[src/rtl/uart_frame_pkg.sv]
// rtl/uart_frame_pkg.sv - frame constants and parser state encoding for uart_cmd_parser
//
// Purpose: shared definitions for the UART command frame:
//   header bytes, command codes, CFG payload length and FSM state encoding.
package uart_frame_pkg;

    localparam logic [7:0] HDR_BYTE0 = 8'h55;
    localparam logic [7:0] HDR_BYTE1 = 8'hAA;

    localparam logic [2:0] CMD_CFG = 3'd1;

    // CFG payload: trans_length, sampling_rate, sampling_num, 16 bits each, MSB first
    localparam logic [2:0] PAYLOAD_LEN = 3'd6;

    typedef enum logic [2:0] {
        IDLE    = 3'd0,
        HDR2    = 3'd1,
        ADDR    = 3'd2,
        FUNC    = 3'd3,
        PAYLOAD = 3'd4,
        CHK     = 3'd5
    } state_t;

endpackage

[src/rtl/uart_cmd_parser.sv]
// rtl/uart_cmd_parser.sv - byte-stream command frame parser with checksum, addressing and timeout
//
// Purpose: parses frames 55 AA ADDR FUNC [6 payload bytes when CFG] CHK from a
//   byte strobe stream, emits accepted commands and holds the CFG configuration.
// Ports:
//   I_clk            in   1   clock, rising edge
//   I_rst            in   1   synchronous active-high reset
//   I_rx_data_valid  in   1   byte strobe
//   I_rx_data        in   8   received byte
//   I_device_addr    in   8   this unit's address
//   O_cmd_valid      out  1   one-cycle strobe, accepted command
//   O_cmd_data       out  3   command code of the accepted frame
//   O_trans_length   out  16  configured transfer length
//   O_sampling_rate  out  16  configured sampling rate
//   O_sampling_num   out  16  configured sample count
//   O_frame_err      out  1   one-cycle strobe, bad checksum or inter-byte timeout
import uart_frame_pkg::*;

module uart_cmd_parser #(
    parameter logic [19:0] TIMEOUT_CYCLES = 20'd100000,
    parameter logic [7:0]  BCAST_ADDR     = 8'hFF,
    parameter logic [15:0] DEF_TRANS_LEN  = 16'd1024,
    parameter logic [15:0] DEF_SAMP_RATE  = 16'd1000,
    parameter logic [15:0] DEF_SAMP_NUM   = 16'd1024
) (
    input  logic        I_clk,
    input  logic        I_rst,
    input  logic        I_rx_data_valid,
    input  logic [7:0]  I_rx_data,
    input  logic [7:0]  I_device_addr,
    output logic        O_cmd_valid,
    output logic [2:0]  O_cmd_data,
    output logic [15:0] O_trans_length,
    output logic [15:0] O_sampling_rate,
    output logic [15:0] O_sampling_num,
    output logic        O_frame_err
);

    state_t      state, state_next;
    logic [19:0] timeout_cnt, timeout_cnt_next;
    logic [2:0]  payload_cnt, payload_cnt_next;
    logic [7:0]  chk_acc, chk_acc_next;
    logic        addr_match, addr_match_next;
    logic [2:0]  cmd_reg, cmd_reg_next;
    logic [47:0] shadow, shadow_next;

    logic        cmd_valid_next;
    logic [2:0]  cmd_data_next;
    logic        frame_err_next;
    logic [15:0] trans_length_next, sampling_rate_next, sampling_num_next;
    logic        timeout_fire;

    always_ff @(posedge I_clk) begin
        if (I_rst) begin
            state           <= IDLE;
            timeout_cnt     <= '0;
            payload_cnt     <= '0;
            chk_acc         <= '0;
            addr_match      <= 1'b0;
            cmd_reg         <= '0;
            shadow          <= '0;
            O_cmd_valid     <= 1'b0;
            O_cmd_data      <= 3'd0;
            O_frame_err     <= 1'b0;
            O_trans_length  <= DEF_TRANS_LEN;
            O_sampling_rate <= DEF_SAMP_RATE;
            O_sampling_num  <= DEF_SAMP_NUM;
        end else begin
            state           <= state_next;
            timeout_cnt     <= timeout_cnt_next;
            payload_cnt     <= payload_cnt_next;
            chk_acc         <= chk_acc_next;
            addr_match      <= addr_match_next;
            cmd_reg         <= cmd_reg_next;
            shadow          <= shadow_next;
            O_cmd_valid     <= cmd_valid_next;
            O_cmd_data      <= cmd_data_next;
            O_frame_err     <= frame_err_next;
            O_trans_length  <= trans_length_next;
            O_sampling_rate <= sampling_rate_next;
            O_sampling_num  <= sampling_num_next;
        end
    end

    // Timeout wins over a byte arriving in the same cycle: that byte is dropped.
    assign timeout_fire = (state != IDLE) && (timeout_cnt >= TIMEOUT_CYCLES);

    always_comb begin
        state_next         = state;
        payload_cnt_next   = payload_cnt;
        chk_acc_next       = chk_acc;
        addr_match_next    = addr_match;
        cmd_reg_next       = cmd_reg;
        shadow_next        = shadow;
        cmd_valid_next     = 1'b0;
        cmd_data_next      = O_cmd_data;
        frame_err_next     = 1'b0;
        trans_length_next  = O_trans_length;
        sampling_rate_next = O_sampling_rate;
        sampling_num_next  = O_sampling_num;

        if (state == IDLE || I_rx_data_valid) begin
            timeout_cnt_next = '0;
        end else begin
            timeout_cnt_next = timeout_cnt + 20'd1;
        end

        if (timeout_fire) begin
            state_next       = IDLE;
            timeout_cnt_next = '0;
            payload_cnt_next = '0;
            frame_err_next   = 1'b1;
        end else if (I_rx_data_valid) begin
            case (state)
                IDLE: begin
                    if (I_rx_data == HDR_BYTE0) begin
                        state_next = HDR2;
                    end
                end
                HDR2: begin
                    if (I_rx_data == HDR_BYTE1) begin
                        state_next   = ADDR;
                        chk_acc_next = '0;
                    end else if (I_rx_data != HDR_BYTE0) begin
                        state_next = IDLE;
                    end
                end
                ADDR: begin
                    chk_acc_next    = chk_acc + I_rx_data;
                    addr_match_next = (I_rx_data == I_device_addr) || (I_rx_data == BCAST_ADDR);
                    state_next      = FUNC;
                end
                FUNC: begin
                    chk_acc_next     = chk_acc + I_rx_data;
                    cmd_reg_next     = I_rx_data[2:0];
                    payload_cnt_next = '0;
                    state_next       = (I_rx_data[2:0] == CMD_CFG) ? PAYLOAD : CHK;
                end
                PAYLOAD: begin
                    chk_acc_next = chk_acc + I_rx_data;
                    shadow_next  = {shadow[39:0], I_rx_data};
                    if (payload_cnt == PAYLOAD_LEN - 3'd1) begin
                        payload_cnt_next = '0;
                        state_next       = CHK;
                    end else begin
                        payload_cnt_next = payload_cnt + 3'd1;
                    end
                end
                CHK: begin
                    state_next = IDLE;
                    if (I_rx_data != chk_acc) begin
                        frame_err_next = 1'b1;
                    end else if (addr_match) begin
                        cmd_valid_next = 1'b1;
                        cmd_data_next  = cmd_reg;
                        // Configuration commits only on an accepted CFG frame, all three at once.
                        if (cmd_reg == CMD_CFG) begin
                            trans_length_next  = shadow[47:32];
                            sampling_rate_next = shadow[31:16];
                            sampling_num_next  = shadow[15:0];
                        end
                    end
                end
                default: begin
                    state_next = IDLE;
                end
            endcase
        end
    end

endmodule

[config.mk]
export PLATFORM = asap7
export DESIGN_NAME = uart_cmd_parser
export DESIGN_NICKNAME = d
export VERILOG_FILES = /design/src/rtl/uart_frame_pkg.sv /design/src/rtl/uart_cmd_parser.sv
export SDC_FILE = /design/constraint.sdc
export NUM_CORES = 1
export LEC_CHECK = 0
export BUFFER_PORTS_ARGS = -buffer_cell BUFx2_ASAP7_75t_R
export CORE_MARGIN = 2
export CORE_UTILIZATION = 59
export CORNER = TC
export DETAILED_ROUTE_END_ITERATION = 10
export MAX_ROUTING_LAYER = M5
export PLACE_DENSITY_LB_ADDON = 0.25
export SLEW_MARGIN = 15
export SYNTH_ARGS = -nofsm -noshare
export SYNTH_HDL_FRONTEND = slang
export SYNTH_SLANG_ARGS = --single-unit
[constraint.sdc]
# times in ps, capacitances in fF
create_clock -name I_clk -period 490 [get_ports I_clk]
set_input_delay 49 -clock I_clk [delete_from_list [all_inputs] [get_ports I_clk]]
set_output_delay 49 -clock I_clk [all_outputs]
set_load 0.5 [all_outputs]
==> reports/qor.csv <==
stage,metric,value,unit
synth,yosys_warnings,1,
min_path,hold_class,in -> reg,
placement,dp_hpwl,1182,um
grt,grt_overflow,0,
clock_tree,path_clk_slew,15,ps
placement,dp_cells,833,
critical_path,reg2reg_depth,8,
placement,gp_congestion,0.5875,
route,viasPerCell,7.021,
synth,ys_seq_area_frac,0.4362,
layout,layout.cells.non_filler,865,
route,firstDrtPassIters,2,
clock_tree,htree_levels,4,
layout,regMostFlops,shadow,
layout,largest_register_ffs,48,
route,drc_errors,0,
critical_path,ff2ff_setup_slack,74,ps
sta,worstMarginPinSlew,264.0,ps
route,drt_iter0_drc,179,
route,detail-route-antenna-nets,0,
die,die-area,273.9,um^2
die,dieHeight,16.55,um
route,vias,6073,
clock_tree,clock_path_buffers,2,
critical_path,cp.required,565,ps
layout,final_layout_size_suffix_gt1_frac,0.3613,
critical_path,startpoint,state[2],
synth,ys_ff_latch,139,
clock_tree,holdBufCountCts,0,
sta,min_period_over_period,0.8491,
synth,syn_inst,714,
route,wl,1651,um
layout,syn_to_final_growth,12.10,%
critical_path,r2r-start,state[2],
critical_path,crit_fanout,42,
layout,fin_nets,782,
critical_path,path_class,reg -> reg,
grt,grt_pass1_vias,5712,
job,cap_violations,0,
synth,syn_area_per_cell,0.1301,um^2
clock_tree,root_buffer,BUFx4,
synth,ys_types,33,
die,core-area,151.6,um^2
outcome,status,completed,
layout,final_cell_mix,"DFFHQNx1 (139), NAND2x1 (125), OA211x2 (105)",
die,start_util,0.6131,
clock_tree,tritoncts,done,
clock_tree,cts.sinks,139,
sta,drv_slew,0,
sta,setup_viol,0,
grt,grt_pass1_wl,2652,um
die,io-pin-count,72,
synth,syn_area,92.92,um^2
die,die_w,16.55,um
sta,fmax,2.404,GHz
grt,grt_util_all_layers,0.09363,
route,wl_per_cell,1.909,um
layout,n_antenna_cell,0,
sta,setup-tns-final,0,ps
critical_path,r2r_end,O_sampling_num[4],
clock_tree,ctsResizeCount,0,
clock_tree,insertion_delay,84,ps
sta,final_hold_viol_count,0,
layout,postLayoutCoreUtil,0.6873,
die,fp-row-count,45,
power,ir_drop,2599,uV
sta,slew_headroom,0.1749,
grt,grt_max_degree,104,
layout,reg.largest.list,"shadow (48), timeout_cnt (20)",
placement,dpl_cell_area,97.73,um^2
placement,port_buffers,71,
critical_path,startpoint_type,flip-flop,
layout,final_common_cell,DFFHQNx1,
clock_tree,cts_made_buffers,17,
sta,period_needed,416.0,ps
power,power_density,7273,nW/um^2
critical_path,cp-endpoint,O_sampling_num[4],
sta,finalClockSkew,5.642,ps
layout,postLayoutCellArea,104.2,um^2
power,p_leak,106.6,nW
clock_tree,cts_setup_buffers,0,
critical_path,crit_arrival,491,ps
sta,rsz0062_at_grt,false,
critical_path,cp-end-kind,flip-flop,
## report_power, final
group,leakage [nW],switching [mW],internal [mW]
Sequential,30.4,0.000132,0.337
Combinational,66.6,0.0126,0.00855
Clock,9.60,0.143,0.256
## stage by stage
step           hold WS (ps)  setup WS, ps  power (mW)
2_1_floorplan         54.73         121.3      0.3663
6_report              5.689         73.95      0.7575
5_1_grt               2.455         59.71      0.7697
4_1_cts               2.864         88.42      0.7589
3_5_place_dp          65.17         95.57      0.3691
3_3_place_gp          64.76         104.5      0.3688
## how the worst min path moves through the flow
stage | start | end | slack [ps] | cells after the start
after floorplan | I_rst | O_trans_length[10] | 55 | 1
after global placement | timeout_cnt[10] | timeout_cnt[10] | 65 | 2
after detailed placement | timeout_cnt[10] | timeout_cnt[10] | 65 | 2
after CTS | I_rst | chk_acc[1] | 3 | 2
after global routing | I_rst | O_frame_err | 2 | 2
final | I_rst | O_frame_err | 6 | 2
## synth_stat cells (all sizes together)
cell type    n  share of area
AO22         3         0.0042
AOI221       2         0.0044
OA22         1         0.0016
BUF         50          0.040
NAND2      125           0.12
FA           1         0.0022
AND4         9         0.0099
NOR2         7         0.0066
OA21        10          0.011
AOI211       3         0.0056
XNOR2       11          0.019
OAI21        7         0.0088
AO21        29          0.027
INV        102          0.048
XOR2        13          0.022
AND5         4         0.0050
OAI22        1         0.0016
AND2        20          0.020
DFFHQN     139           0.44
NAND3        2         0.0035
NOR3         2         0.0035
TIELO        1        0.00047
AO221        1         0.0016
MAJ          4         0.0056
AOI21        4         0.0050
OR4         10          0.011
OR3         18          0.017
OA211      105           0.13
OR5          2         0.0025
OR2          6         0.0056
AND3        22          0.021
## metal layers
metal | global-route usage | vias up | routed length [um]
M1 | - | 2481 | -
M2 | 0.1572 | 3252 | 649
M3 | 0.1458 | 286 | 825
M4 | 0.02358 | 54 | 126
M5 | 0.02257 | 0 | 49
M6 | - | 0 | 0
M7 | - | - | 0
## final cells by class
| cell class | count | area, um^2 |
|---|---|---|
| well taps | 90 | 2.624 |
| fillers | 738 | 47.40 |
| clock inverters | 7 | 0.6707 |
| clock buffers | 25 | 5.759 |
| inverters | 102 | 4.476 |
| tie cells | 3 | 0.1312 |
| flip-flops and latches | 139 | 40.53 |
| multi-input cells | 422 | 44.15 |
| repair buffers | 77 | 5.817 |
## critical path, cell delays in order, from the launching register on
cell,delay (ps)
DFFHQNx1,86
AND3x1,41
AO21x1,23
AO21x1,32
AND4x1,42
AND2x4,49
BUFx10,52
NAND2x1,13
OA211x2,36
## cell families (layout without fill, tap and decap cells)
| kind of cell | after synthesis | count (layout) | synth area share |
|---|---|---|---|
| adder cells (fa/ha/maj) | 5 | 5 | 0.007846 |
| AND/OR/NAND/NOR | 227 | 227 | 0.2230 |
| AO/OA/AOI/OAI | 166 | 166 | 0.2029 |
| buffers and inverters | 152 | 211 | 0.08818 |
| XOR/XNOR | 24 | 24 | 0.04142 |
| flip-flops | 139 | 139 | 0.4362 |
| other | 1 | 3 | 0.0004707 |
Power figures use the tool's default switching activity.
